### src/rtl/max_detector_if.sv
// Sweep-control, ADC sample and max-tracking result signals of the max detector.
// master drives sweep/ADC inputs; slave is the detector itself.
interface max_detector_if #(
  parameter int unsigned DW = 12
);
  logic          SWEEP_START;
  logic          SWEEP_END;
  logic [DW-1:0] ADC_DATA;
  logic          ADC_VALID;
  logic          CNT_RST;
  logic [DW-1:0] MAX_VAL;
  logic          MAX_VALID;
  logic          BUSY;

  modport master (
    output SWEEP_START, SWEEP_END, ADC_DATA, ADC_VALID,
    input  CNT_RST, MAX_VAL, MAX_VALID, BUSY
  );

  modport slave (
    input  SWEEP_START, SWEEP_END, ADC_DATA, ADC_VALID,
    output CNT_RST, MAX_VAL, MAX_VALID, BUSY
  );
endinterface

### src/rtl/max_detector.sv
// Box-car averages ADC samples during a servo sweep, tracks the running maximum
// block average and pulses CNT_RST on every new maximum and on sweep start.
module max_detector #(
  parameter int unsigned DW       = 12,
  parameter int unsigned AVG_LOG2 = 2,
  parameter int unsigned SETTLE_N = 2,
  parameter int unsigned HYST     = 4
) (
  input  logic           CLK,
  input  logic           RESET,
  max_detector_if.slave  bus
);

  localparam int unsigned AW = DW + AVG_LOG2;
  localparam int unsigned CW = (AVG_LOG2 > 0) ? AVG_LOG2 : 1;
  localparam int unsigned SW = (SETTLE_N > 0) ? $clog2(SETTLE_N + 1) : 1;
  localparam logic [CW-1:0] LAST_SMP    = CW'((1 << AVG_LOG2) - 1);
  localparam logic [SW-1:0] LAST_SETTLE = (SETTLE_N > 0) ? SW'(SETTLE_N - 1) : '0;

  typedef enum logic [1:0] {IDLE, SETTLE, TRACK, HOLD} state_t;

  localparam state_t START_STATE = (SETTLE_N > 0) ? SETTLE : TRACK;

  state_t        state, state_n;
  logic [AW-1:0] acc, acc_n;
  logic [CW-1:0] smp_cnt, smp_cnt_n;
  logic [SW-1:0] settle_cnt, settle_cnt_n;
  logic [DW-1:0] max_val, max_val_n;
  logic          max_valid, max_valid_n;
  logic          cnt_rst, cnt_rst_n;
  logic          busy, busy_n;

  logic [AW-1:0] sum;
  logic [DW-1:0] avg;
  logic [DW:0]   thr;
  logic          win;
  logic          block_done;

  // Threshold is one bit wider than MAX_VAL so MAX_VAL+HYST never wraps.
  assign sum        = acc + AW'(bus.ADC_DATA);
  assign avg        = DW'(sum >> AVG_LOG2);
  assign thr        = {1'b0, max_val} + (DW+1)'(HYST);
  assign win        = !max_valid || ({1'b0, avg} > thr);
  assign block_done = bus.ADC_VALID && (smp_cnt == LAST_SMP);

  always_ff @(posedge CLK or posedge RESET) begin
    if (RESET) state <= IDLE;
    else       state <= state_n;
  end

  always_comb begin
    state_n = state;
    if (bus.SWEEP_START) begin
      state_n = START_STATE;
    end else begin
      unique case (state)
        SETTLE: begin
          if (bus.SWEEP_END)
            state_n = HOLD;
          else if (bus.ADC_VALID && settle_cnt == LAST_SETTLE)
            state_n = TRACK;
        end
        TRACK:   if (bus.SWEEP_END) state_n = HOLD;
        default: state_n = state;
      endcase
    end
  end

  always_comb begin
    acc_n        = acc;
    smp_cnt_n    = smp_cnt;
    settle_cnt_n = settle_cnt;
    max_val_n    = max_val;
    max_valid_n  = max_valid;
    cnt_rst_n    = 1'b0;
    busy_n       = (state_n == SETTLE) || (state_n == TRACK);
    if (bus.SWEEP_START) begin
      acc_n        = '0;
      smp_cnt_n    = '0;
      settle_cnt_n = '0;
      max_val_n    = '0;
      max_valid_n  = 1'b0;
      cnt_rst_n    = 1'b1;
    end else begin
      unique case (state)
        SETTLE: begin
          if (bus.ADC_VALID)
            settle_cnt_n = (settle_cnt == LAST_SETTLE) ? '0 : settle_cnt + SW'(1);
          if (bus.SWEEP_END)
            settle_cnt_n = '0;
        end
        TRACK: begin
          if (block_done) begin
            acc_n     = '0;
            smp_cnt_n = '0;
            if (win) begin
              max_val_n   = avg;
              max_valid_n = 1'b1;
              cnt_rst_n   = 1'b1;
            end
          end else if (bus.ADC_VALID) begin
            acc_n     = sum;
            smp_cnt_n = smp_cnt + CW'(1);
          end
          // A block completing on the SWEEP_END cycle is scored above first.
          if (bus.SWEEP_END) begin
            acc_n     = '0;
            smp_cnt_n = '0;
          end
        end
        default: ;
      endcase
    end
  end

  always_ff @(posedge CLK or posedge RESET) begin
    if (RESET) begin
      acc        <= '0;
      smp_cnt    <= '0;
      settle_cnt <= '0;
      max_val    <= '0;
      max_valid  <= 1'b0;
      cnt_rst    <= 1'b0;
      busy       <= 1'b0;
    end else begin
      acc        <= acc_n;
      smp_cnt    <= smp_cnt_n;
      settle_cnt <= settle_cnt_n;
      max_val    <= max_val_n;
      max_valid  <= max_valid_n;
      cnt_rst    <= cnt_rst_n;
      busy       <= busy_n;
    end
  end

  assign bus.CNT_RST   = cnt_rst;
  assign bus.MAX_VAL   = max_val;
  assign bus.MAX_VALID = max_valid;
  assign bus.BUSY      = busy;

endmodule

### src/flat_wrapper.sv
// flat-port wrapper written by rule: the top's interface ports become plain ports
module max_detector_flat 
#(
  parameter int unsigned DW       = 12,
  parameter int unsigned AVG_LOG2 = 2,
  parameter int unsigned SETTLE_N = 2,
  parameter int unsigned HYST     = 4
)
  (CLK, RESET, bus_SWEEP_START, bus_SWEEP_END, bus_ADC_DATA, bus_ADC_VALID, bus_CNT_RST, bus_MAX_VAL, bus_MAX_VALID, bus_BUSY);
  max_detector_if #(.DW(DW)) bus_i ();
  input  logic CLK;
  input  logic RESET;
  input wire logic [$bits(bus_i.SWEEP_START)-1:0] bus_SWEEP_START;
  input wire logic [$bits(bus_i.SWEEP_END)-1:0] bus_SWEEP_END;
  input wire logic [$bits(bus_i.ADC_DATA)-1:0] bus_ADC_DATA;
  input wire logic [$bits(bus_i.ADC_VALID)-1:0] bus_ADC_VALID;
  output wire logic [$bits(bus_i.CNT_RST)-1:0] bus_CNT_RST;
  output wire logic [$bits(bus_i.MAX_VAL)-1:0] bus_MAX_VAL;
  output wire logic [$bits(bus_i.MAX_VALID)-1:0] bus_MAX_VALID;
  output wire logic [$bits(bus_i.BUSY)-1:0] bus_BUSY;
  assign bus_i.SWEEP_START = bus_SWEEP_START;
  assign bus_i.SWEEP_END = bus_SWEEP_END;
  assign bus_i.ADC_DATA = bus_ADC_DATA;
  assign bus_i.ADC_VALID = bus_ADC_VALID;
  assign bus_CNT_RST = bus_i.CNT_RST;
  assign bus_MAX_VAL = bus_i.MAX_VAL;
  assign bus_MAX_VALID = bus_i.MAX_VALID;
  assign bus_BUSY = bus_i.BUSY;
  max_detector #(.DW(DW), .AVG_LOG2(AVG_LOG2), .SETTLE_N(SETTLE_N), .HYST(HYST)) u_core (.CLK(CLK), .RESET(RESET), .bus(bus_i));
endmodule
### config.mk
export PLATFORM = ihp-sg13g2
export DESIGN_NAME = max_detector_flat
export DESIGN_NICKNAME = d
export VERILOG_FILES = /design/src/rtl/max_detector_if.sv /design/src/rtl/max_detector.sv /design/src/flat_wrapper.sv
export SDC_FILE = /design/constraint.sdc
export NUM_CORES = 1
export LEC_CHECK = 0
export BUFFER_PORTS_ARGS = -buffer_cell sg13g2_buf_2
export CORE_UTILIZATION = 29
export DETAILED_ROUTE_END_ITERATION = 8
export REMOVE_ABC_BUFFERS = 1
export SETUP_SLACK_MARGIN = 0.5
export SLEW_MARGIN = 20
export SYNTH_ARGS = -nofsm -noshare
export SYNTH_HDL_FRONTEND = slang
export SYNTH_SLANG_ARGS = --single-unit
export TNS_END_PERCENT = 1
### constraint.sdc
create_clock -name CLK -period 2.2 [get_ports CLK]
set_input_delay 0.22 -clock CLK [delete_from_list [all_inputs] [get_ports CLK]]
set_output_delay 0.22 -clock CLK [all_outputs]
set_load 0.01 [all_outputs]
==> run_results.csv, run 1 <==
group,metric,value,unit
critical_path,r2r_slack,-0.05,ns
global_route,antenna_found_initial,0,
global_route,grt_max_degree,9,
critical_path,cp_num_buf_inv,4,
synthesis,ys_types,34,
die,die_y,184.7,um
routing,wl_metal2,7954,um
clock_tree,ctsHtreeMaxLevel,3,
pwr,powerDensity,232.7,nW/um^2
critical_path,cp_top_family,"compound AO/OA/AOI/OAI gates",
routing,wl_metal3,6622,um
run,cap_viol_max_count,0,
timing,timing.final.hold_violations,0,
critical_path,required,2.25,ns
timing,holdWs,0.2442,ns
global_route,gr-total-overflow,0,
timing,rsz0062_at_grt,"true",
routing,dr_wl_metal4,767,um
critical_path,max_stage_delay,0.19,ns
timing,setup_viol,13,
timing,drv_fanout,0,
outcome,violations,"setup timing",
timing,slew_viol_final,0,
global_route,grt_first_pass_wirelength,24390,um
layout,final_common_cell,"buf_1",
clock_tree,clockBufferDepth,2,
hold_path,min_path_type,"input port to flip-flop",
synthesis,yosysTopAreaCellShare,26.37,%
critical_path,path_cells,"a21o_1 > a221oi_1 > buf_2 > o21ai_1 > buf_2 > a21o_2 > nand4_1 > buf_2 > and4_1 > nor3_2 > a221oi_1 > and4_1 > a22oi_1 > buf_4 > mux2_1",
die,tap_cells,0,
timing,tightest_slew,0.5249,ns
critical_path,path_max_fanout,7,
placed_design,gp_congestion,0.4883,
routing,drt-initial-drc-count,225,
timing,relSlewSlack,79.07,%
layout,fin_util,33.93,%
routing,wl_per_cell,24.64,um
critical_path,crit_top_cell,"buf_2",
routing,vias,3958,
outcome,status,"complete, but fails checks",
synthesis,synth_area_leaders,"dfrbpq_1 26%, xnor2_1 6.9%, o21ai_1 6.8%",
critical_path,timing.rr.start,"u_core.acc[0]$_DFFE_PP0P_",
routing,drt-pass1-iter-count,4,
timing,max_freq,443.9,MHz
timing,finalCritPeriodShare,102.4,%
placed_design,dp_hpwl,12280,um
die,std_cell_rows,39,
critical_path,critical_path_arrival,2.30,ns
critical_path,slowest_stage,"dfrbpq_2",
synthesis,yosys_warnings,1,
pwr,ir_drop,3.647,mV
die,die_width,184.7,um
synthesis,seq_area_frac_synth,26.37,%
synthesis,synthFlopType,"dfrbpq_1",
critical_path,cp-startpoint,"u_core.acc[0]$_DFFE_PP0P_",
layout,final_layout_size_suffix_gt1_share,11.72,%
global_route,grt_use_total,6.097,%
synthesis,synthCells,503,
pwr,total_leakage_power,934.9,nW
layout,final_nets,637,
die,core_area,22010,um^2
synthesis,syn-cell-area,6503,um^2
synthesis,synth_seq_cells,35,
clock_tree,cts_sinks,35,
timing,fin_worst_skew,0.004612,ns
clock_tree,cts_tree,"built",
timing,tns,-0.5218,ns
clock_tree,clkTransAtPathRegs,0.03,ns
pwr,totalPowerFinal,1.737,mW
clock_tree,clk_latency,0.17,ns
critical_path,crit_type,"flip-flop to flip-flop",
routing,ant_nets,0,
routing,drc_errors,0,
layout,antennaDiodeCount,0,
routing,vias_per_cell,6.353,
clock_tree,cts_made_buffers,9,
critical_path,startpoint_type,"flip-flop",
die,ios,32,
hold_path,hold_start,"bus_SWEEP_START",
placed_design,io_buffers,31,
synthesis,synth_area_per_cell,12.93,um^2
layout,final_cell_mix,"98 x buf_1, 49 x o21ai_1, 48 x nand2_1, 47 x buf_2, 45 x nor2_1",
routing,routed_wl,15350,um
timing,finalWorstSetupSlack,-0.05279,ns
global_route,grt_pass1_vias,3887,
clock_tree,clockRootBuffer,"buf_8",
placed_design,place_worst_setup_slack,-0.1431,ns
die,initial_utilization,29.55,%
synthesis,synth_area_leader_cell,"dfrbpq_1",
timing,fin_crit,2.253,ns
critical_path,end_kind,"flip-flop",
layout,fillCellCount,1493,
layout,area_delta_synth_final,14.82,%
die,dieArea,34130,um^2
-- kinds of logic (layout without fill, tap and decap cells) --
group	count (synthesis)	in the layout	synth area share, %
compound gates	122	122	19.36
mux	16	16	4.465
buf+inv	66	186	9.710
xor+xnor	42	42	9.375
flops	35	35	26.37
simple gates	222	222	30.72
-- power by group --
group / switching [mW] / internal (mW) / total, mW
combinational: 0.176 / 0.143 / 0.319
clock: 0.197 / 0.307 / 0.505
sequential: 0.0208 / 0.893 / 0.913
total: 0.394 / 1.34 / 1.74
-- metal layers --
metal	GRT usage, %	share of wire (%)
Metal2	15.04	52
Metal4	0.2634	5.0
Metal3	9.663	43
Metal5	0	0.026
-- Yosys cell counts, types with 8 or more instances --
cell type   n
nor2_1     46
a22oi_1     9
nand2_1    48
mux2_1     16
o21ai_1    49
a21o_1     12
or2_1      13
and2_1     17
nand4_1    16
buf_2      13
a221oi_1   13
dfrbpq_1   35
and3_1      8
xnor2_1    31
buf_1      20
a21oi_1    35
xor2_1     11
inv_1      23
nor3_1     19
nand3_1    26
-- registers in the layout, summed over array words and instances, names as in the netlist --
| signal | count |
|---|---|
| u_core.acc | 14 |
| u_core.bus.BUSY | 1 |
| u_core.bus.CNT_RST | 1 |
| u_core.bus.MAX_VAL | 12 |
| u_core.bus.MAX_VALID | 1 |
| u_core.settle_cnt | 2 |
| u_core.smp_cnt | 2 |
| u_core.state | 2 |
-- area by class of cell --
class / instances / area, um^2 / area share, %
clock buffers: 9 / 212.3 / 2.843
clock inverters: 5 / 27.22 / 0.3645
inverters: 23 / 125.2 / 1.677
multi-input cells: 402 / 4179 / 55.97
flip-flops and latches: 35 / 1718 / 23.01
repair buffers: 149 / 1205 / 16.14
-- repair_timing --
item                       4_1_cts  5_1_grt
hold endpoints to repair         0        0
setup buffers                    9        5
gates cloned                     0        0
hold buffers                     0        0
setup endpoints to repair       15       19
resized for setup                0       14
pin swaps                        9       20
-- through the flow --
| stage | instance area (um^2) | cells |
|---|---|---|
| final | 7466 | 623 |
| after floorplan | 5997 | 460 |
| after detailed placement | 7071 | 595 |
| after global routing | 7466 | 623 |
| after CTS | 7376 | 618 |
| after global placement | 7071 | 595 |
-- worst paths after layout --
check / depth (start not counted) / endpoint
max: 15 / u_core.bus.MAX_VAL[5]$_DFFE_PP0P_
min: 2 / u_core.smp_cnt[1]$_DFFE_PP0P_
max reg2reg: 15 / u_core.bus.MAX_VAL[5]$_DFFE_PP0P_
min reg2reg: 2 / u_core.settle_cnt[1]$_DFFE_PP0P_
max in group asynchronous: 4 / u_core.acc[11]$_DFFE_PP0P_
min in group asynchronous: 2 / u_core.bus.MAX_VAL[0]$_DFFE_PP0P_
Power figures use the tool's default switching activity.
==> run 2: changes to the inputs <==
CELL_PAD_IN_SITES_DETAIL_PLACEMENT = 0   (was default)
CELL_PAD_IN_SITES_GLOBAL_PLACEMENT = 1   (was default)
PLACE_DENSITY_LB_ADDON = 0.1   (was default)
==> run_results.csv, run 2 (synthesized netlist as in run 1, its figures left out) <==
group,metric,value,unit
clock_tree,clockBufferDepth,2,
critical_path,crit_type,"flip-flop to flip-flop",
timing,tightest_slew,0.5502,ns
die,die_y,184.7,um
clock_tree,clk_latency,0.17,ns
layout,final_nets,666,
global_route,gr-total-overflow,0,
critical_path,path_max_fanout,7,
die,tap_cells,0,
outcome,violations,"setup timing",
critical_path,startpoint_type,"flip-flop",
run,cap_viol_max_count,0,
timing,rsz0062_at_grt,"true",
routing,drc_errors,0,
routing,vias,3862,
critical_path,critical_path_arrival,2.28,ns
clock_tree,clockRootBuffer,"buf_8",
layout,regMostFlops,"u_core.acc",
global_route,antenna_found_initial,0,
die,initial_utilization,29.55,%
global_route,grt_first_pass_wirelength,26310,um
timing,finalCritPeriodShare,101.2,%
die,ios,32,
pwr,total_leakage_power,917.8,nW
routing,drt-pass1-iter-count,4,
die,dieArea,34130,um^2
placed_design,gp_congestion,0.4674,
layout,final_area,7700,um^2
timing,setup_viol,12,
clock_tree,cts_hold_buffers,0,
critical_path,r2r_slack,-0.03,ns
critical_path,end_kind,"flip-flop",
pwr,powerDensity,227.3,nW/um^2
routing,vias_per_cell,5.923,
timing,fin_worst_skew,0.004531,ns
placed_design,dp_hpwl,13310,um
timing,max_freq,449.3,MHz
timing,fin_crit,2.226,ns
clock_tree,clkTransAtPathRegs,0.03,ns
die,die_width,184.7,um
die,std_cell_rows,39,
layout,final_common_cell,"buf_1",
layout,area_delta_synth_final,18.42,%
global_route,grt_use_total,6.714,%
layout,final_cell_mix,"124 x buf_1, 50 x buf_2, 49 x o21ai_1, 48 x nand2_1, 45 x nor2_1",
layout,antennaDiodeCount,0,
layout,final_layout_size_suffix_gt1_share,11.96,%
critical_path,required,2.25,ns
timing,drv_fanout,0,
layout,largest_reg_flops,14,
global_route,grt_max_degree,9,
global_route,grt_pass1_vias,4109,
timing,finalWorstSetupSlack,-0.02550,ns
routing,wl_per_cell,25.17,um
timing,slew_viol_final,0,
pwr,ir_drop,4.077,mV
clock_tree,ctsHtreeMaxLevel,3,
die,core_area,22010,um^2
placed_design,io_buffers,31,
clock_tree,cts_tree,"built",
timing,timing.final.hold_violations,0,
clock_tree,cts_sinks,35,
placed_design,place_area,7245,um^2
timing,relSlewSlack,78.06,%
placed_design,place_worst_setup_slack,-0.1929,ns
hold_path,min_path_type,"input port to flip-flop",
clock_tree,cts_made_buffers,9,
routing,routed_wl,16410,um
routing,ant_nets,0,
routing,drt-initial-drc-count,233,
outcome,status,"complete, but fails checks",
run 2: cell count changes in the layout (fill, tap and decap cells not counted), moves of 2 or more:
| cell | change |
|---|---|
| a21oi_1 | -2 |
| a21oi_2 | +2 |
| buf_1 | +26 |
| buf_2 | +3 |
run 2: final cells by class:
class                      count  area [um^2]
timing repair buffer         178         1421
fill                        1506        14310
clock buffer                   9        212.3
inverter                      23        125.2
multi-input combinational    402         4199
clock inverter                 5        27.22
sequential                    35         1716
run 2: repair_timing:
item / in CTS / in global routing
setup buffers: 18 / 1
gates cloned: 0 / 0
gates resized for setup: 6 / 9
endpoints found under the setup margin: 16 / 20
pin swaps: 14 / 13
run 2: where the power goes:
part | switching (mW) | total [mW] | internal, mW
Sequential | 0.0190 | 0.911 | 0.892
Combinational | 0.183 | 0.331 | 0.148
Clock | 0.200 | 0.508 | 0.307
run 2: worst paths after layout:
| kind | depth (start not counted) | from | endpoint |
|---|---|---|---|
| worst min register to register | 2 | u_core.settle_cnt[1]$_DFFE_PP0P_ | u_core.settle_cnt[1]$_DFFE_PP0P_ |
| worst min-delay path | 2 | bus_SWEEP_START | u_core.state[1]$_DFF_PP0_ |
| worst max register to register | 15 | u_core.acc[0]$_DFFE_PP0P_ | u_core.bus.MAX_VAL[5]$_DFFE_PP0P_ |
| max in group asynchronous | 4 | RESET | u_core.bus.MAX_VAL[9]$_DFFE_PP0P_ |
| min in group asynchronous | 2 | RESET | u_core.acc[4]$_DFFE_PP0P_ |
| worst max-delay path | 15 | u_core.acc[0]$_DFFE_PP0P_ | u_core.bus.MAX_VAL[5]$_DFFE_PP0P_ |
run 2: through the flow:
stage	hold WS, ns	TNS, ns	util, %	total power, mW	cells
floorplan	0.2536	-5.040	-	1.105	460
global placement	0.2678	-2.088	32.92	1.245	619
detailed placement	0.2656	-2.161	32.92	1.246	619
CTS	0.2037	-0.1747	34.75	1.770	651
global route	0.2025	-2.866	34.99	1.839	652
finish	0.2120	-0.2259	34.99	1.751	652
run 2: critical path, cell delays in order, from the launching register on:
cell and delay [ns]:
dfrbpq_2 0.19, a21o_1 0.11, a221oi_1 0.08, buf_2 0.11, o21ai_1 0.12, buf_2 0.15
a21o_2 0.14, nand4_1 0.18, nand3_1 0.13, nand3_1 0.15, buf_1 0.10, a221oi_1 0.16
nand3b_1 0.11, a22oi_1 0.10, buf_4 0.13, mux2_1 0.14
run 2: layer usage:
metal | part of all wire, % | wire length [um] | GRT usage, %
Metal2 | 54 | 8800 | 16.46
Metal3 | 45 | 7319 | 10.94
Metal4 | 1.8 | 294 | 0
Metal5 | 0 | 0 | 0
==> run 3: changes to the inputs <==
SETUP_SLACK_MARGIN = 0.15   (was 0.5)
==> run_results.csv, run 3 (synthesized netlist as in run 1, its figures left out) <==
group,metric,value,unit
pwr,ir_drop,4.078,mV
global_route,gr-total-overflow,0,
layout,final_common_cell,"buf_1",
hold_path,min_path_type,"input port to flip-flop",
die,die_y,184.7,um
layout,regMostFlops,"u_core.acc",
pwr,clockPowerShare,29.1,%
critical_path,path_max_fanout,7,
critical_path,max_stage_delay,0.19,ns
critical_path,crit_type,"flip-flop to flip-flop",
pwr,power_frac_comb,18.9,%
timing,rsz0062_at_grt,"true",
routing,drt-initial-drc-count,216,
timing,finalCritPeriodShare,101.5,%
critical_path,required,2.25,ns
routing,wl_metal2,8907,um
timing,tightest_slew,0.5496,ns
routing,drt-pass1-iter-count,4,
placed_design,dp_hpwl,13310,um
critical_path,end_kind,"flip-flop",
die,ios,32,
placed_design,gp_congestion,0.4674,
die,core_area,22010,um^2
timing,relSlewSlack,78.08,%
pwr,seqPwrFrac,52.1,%
routing,vias,3871,
timing,timing.final.hold_violations,0,
global_route,grt_pass1_vias,4107,
timing,drv_fanout,0,
pwr,switching_share,22.98,%
global_route,antenna_found_initial,0,
global_route,grt_use_total,6.714,%
critical_path,path_cells,"a21o_1 > a221oi_1 > buf_2 > o21ai_1 > buf_2 > a21o_2 > nand4_1 > buf_2 > and4_1 > nor3_2 > a221oi_1 > and4_1 > a22oi_1 > buf_4 > mux2_1",
timing,setup_viol,12,
timing,fin_worst_skew,0.004155,ns
pwr,intPower,1.347,mW
routing,routed_wl,16420,um
timing,max_freq,447.7,MHz
critical_path,cp_num_buf_inv,4,
timing,fin_crit,2.233,ns
pwr,powerDensity,228.7,nW/um^2
clock_tree,clockBufferDepth,2,
routing,dr_wl_metal4,189,um
clock_tree,clk_latency,0.17,ns
layout,final_layout_size_suffix_gt1_share,10.74,%
clock_tree,ctsHtreeMaxLevel,3,
placed_design,io_buffers,31,
outcome,status,"complete, but fails checks",
layout,antennaDiodeCount,0,
critical_path,critical_path_arrival,2.29,ns
routing,drc_errors,0,
routing,wl_metal3,7324,um
critical_path,cp-startpoint,"u_core.acc[0]$_DFFE_PP0P_",
outcome,violations,"setup timing",
die,initial_utilization,29.55,%
routing,vias_per_cell,5.937,
clock_tree,clockRootBuffer,"buf_8",
layout,final_nets,666,
critical_path,timing.rr.start,"u_core.acc[0]$_DFFE_PP0P_",
die,dieArea,34130,um^2
critical_path,reg2reg_to,"u_core.bus.MAX_VAL[5]$_DFFE_PP0P_",
layout,area_delta_synth_final,17.72,%
die,die_width,184.7,um
layout,largest_reg_flops,14,
global_route,grt_first_pass_wirelength,26310,um
global_route,grt_max_degree,9,
clock_tree,cts_tree,"built",
timing,slew_viol_final,0,
pwr,p_switching,0.4023,mW
layout,final_cell_mix,"128 x buf_1, 49 x o21ai_1, 48 x nand2_1, 47 x buf_2, 46 x nor2_1",
critical_path,cp_top_family,"compound AO/OA/AOI/OAI gates",
timing,finalWorstSetupSlack,-0.03341,ns
layout,fin_util,34.78,%
pwr,total_leakage_power,919.4,nW
routing,wl_per_cell,25.19,um
critical_path,startpoint_type,"flip-flop",
clock_tree,cts_sinks,35,
routing,ant_nets,0,
clock_tree,clkTransAtPathRegs,0.03,ns
clock_tree,cts_made_buffers,9,
die,tap_cells,0,
timing,tns,-0.3200,ns
die,std_cell_rows,39,
critical_path,slowest_stage,"dfrbpq_2",
critical_path,setup.worst_path.end,"u_core.bus.MAX_VAL[5]$_DFFE_PP0P_",
critical_path,rr_worst_depth,15,
critical_path,r2r_slack,-0.03,ns
critical_path,crit_cells,15,
critical_path,crit_top_cell,"buf_2",
run,cap_viol_max_count,0,
run 3: what timing repair did:
item	4_1_cts	5_1_grt
pin swaps	14	3
hold buffers	0	0
gates resized for setup	6	0
setup buffers	18	1
setup endpoints to repair	13	13
run 3: worst min path at each step:
| stage | start | endpoint | slack (ns) | cells after the start |
|---|---|---|---|---|
| 2_1_floorplan | u_core.settle_cnt[1]$_DFFE_PP0P_ | u_core.settle_cnt[1]$_DFFE_PP0P_ | 0.25 | 2 |
| 3_3_place_gp | u_core.settle_cnt[1]$_DFFE_PP0P_ | u_core.settle_cnt[1]$_DFFE_PP0P_ | 0.27 | 2 |
| 3_5_place_dp | u_core.settle_cnt[1]$_DFFE_PP0P_ | u_core.settle_cnt[1]$_DFFE_PP0P_ | 0.27 | 2 |
| 4_1_cts | bus_SWEEP_START | u_core.state[1]$_DFF_PP0_ | 0.20 | 2 |
| 5_1_grt | bus_SWEEP_START | u_core.state[1]$_DFF_PP0_ | 0.20 | 2 |
| 6_report | bus_SWEEP_START | u_core.state[1]$_DFF_PP0_ | 0.21 | 2 |
run 3: worst reg2reg max path: stages (launching register included):
cell and delay, ns:
dfrbpq_2 0.19, a21o_1 0.11, a221oi_1 0.08, buf_2 0.11
o21ai_1 0.13, buf_2 0.15, a21o_2 0.15, nand4_1 0.13
buf_2 0.13, and4_1 0.10, nor3_2 0.14, a221oi_1 0.13
and4_1 0.12, a22oi_1 0.12, buf_4 0.16, mux2_1 0.17
run 3: metrics by stage:
stage / setup slack (ns) / cell area (um^2) / std cells / hold slack [ns] / power (mW)
final: -0.03341 / 7655 / 652 / 0.2121 / 1.751
after global routing: -0.2583 / 7655 / 652 / 0.2025 / 1.839
after CTS: -0.02332 / 7648 / 651 / 0.2037 / 1.770
after detailed placement: -0.1929 / 7245 / 619 / 0.2656 / 1.246
after global placement: -0.1840 / 7245 / 619 / 0.2678 / 1.245
after floorplan: -0.3951 / 5997 / 460 / 0.2536 / 1.105
run 3: final cells by class:
class | count | area [um^2]
Fill cell | 1510 | 14350
Timing Repair Buffer | 178 | 1399
Clock inverter | 5 | 27.22
Sequential cell | 35 | 1716
Clock buffer | 9 | 212.3
Multi-Input combinational cell | 402 | 4175
Inverter | 23 | 125.2
run 3: power groups by stage:
stage	combinational (mW)	sequential, mW	clock, mW
floorplan	0.179	0.926	0
global placement	0.326	0.919	0
detailed placement	0.326	0.919	0
CTS	0.334	0.912	0.524
global route	0.371	0.914	0.554
finish	0.331	0.911	0.509
run 3: per-layer routing:
| metal | global-route usage, % | part of all wire, % |
|---|---|---|
| Metal2 | 16.46 | 54 |
| Metal3 | 10.94 | 45 |
| Metal4 | 0 | 1.2 |
| Metal5 | 0 | 0 |
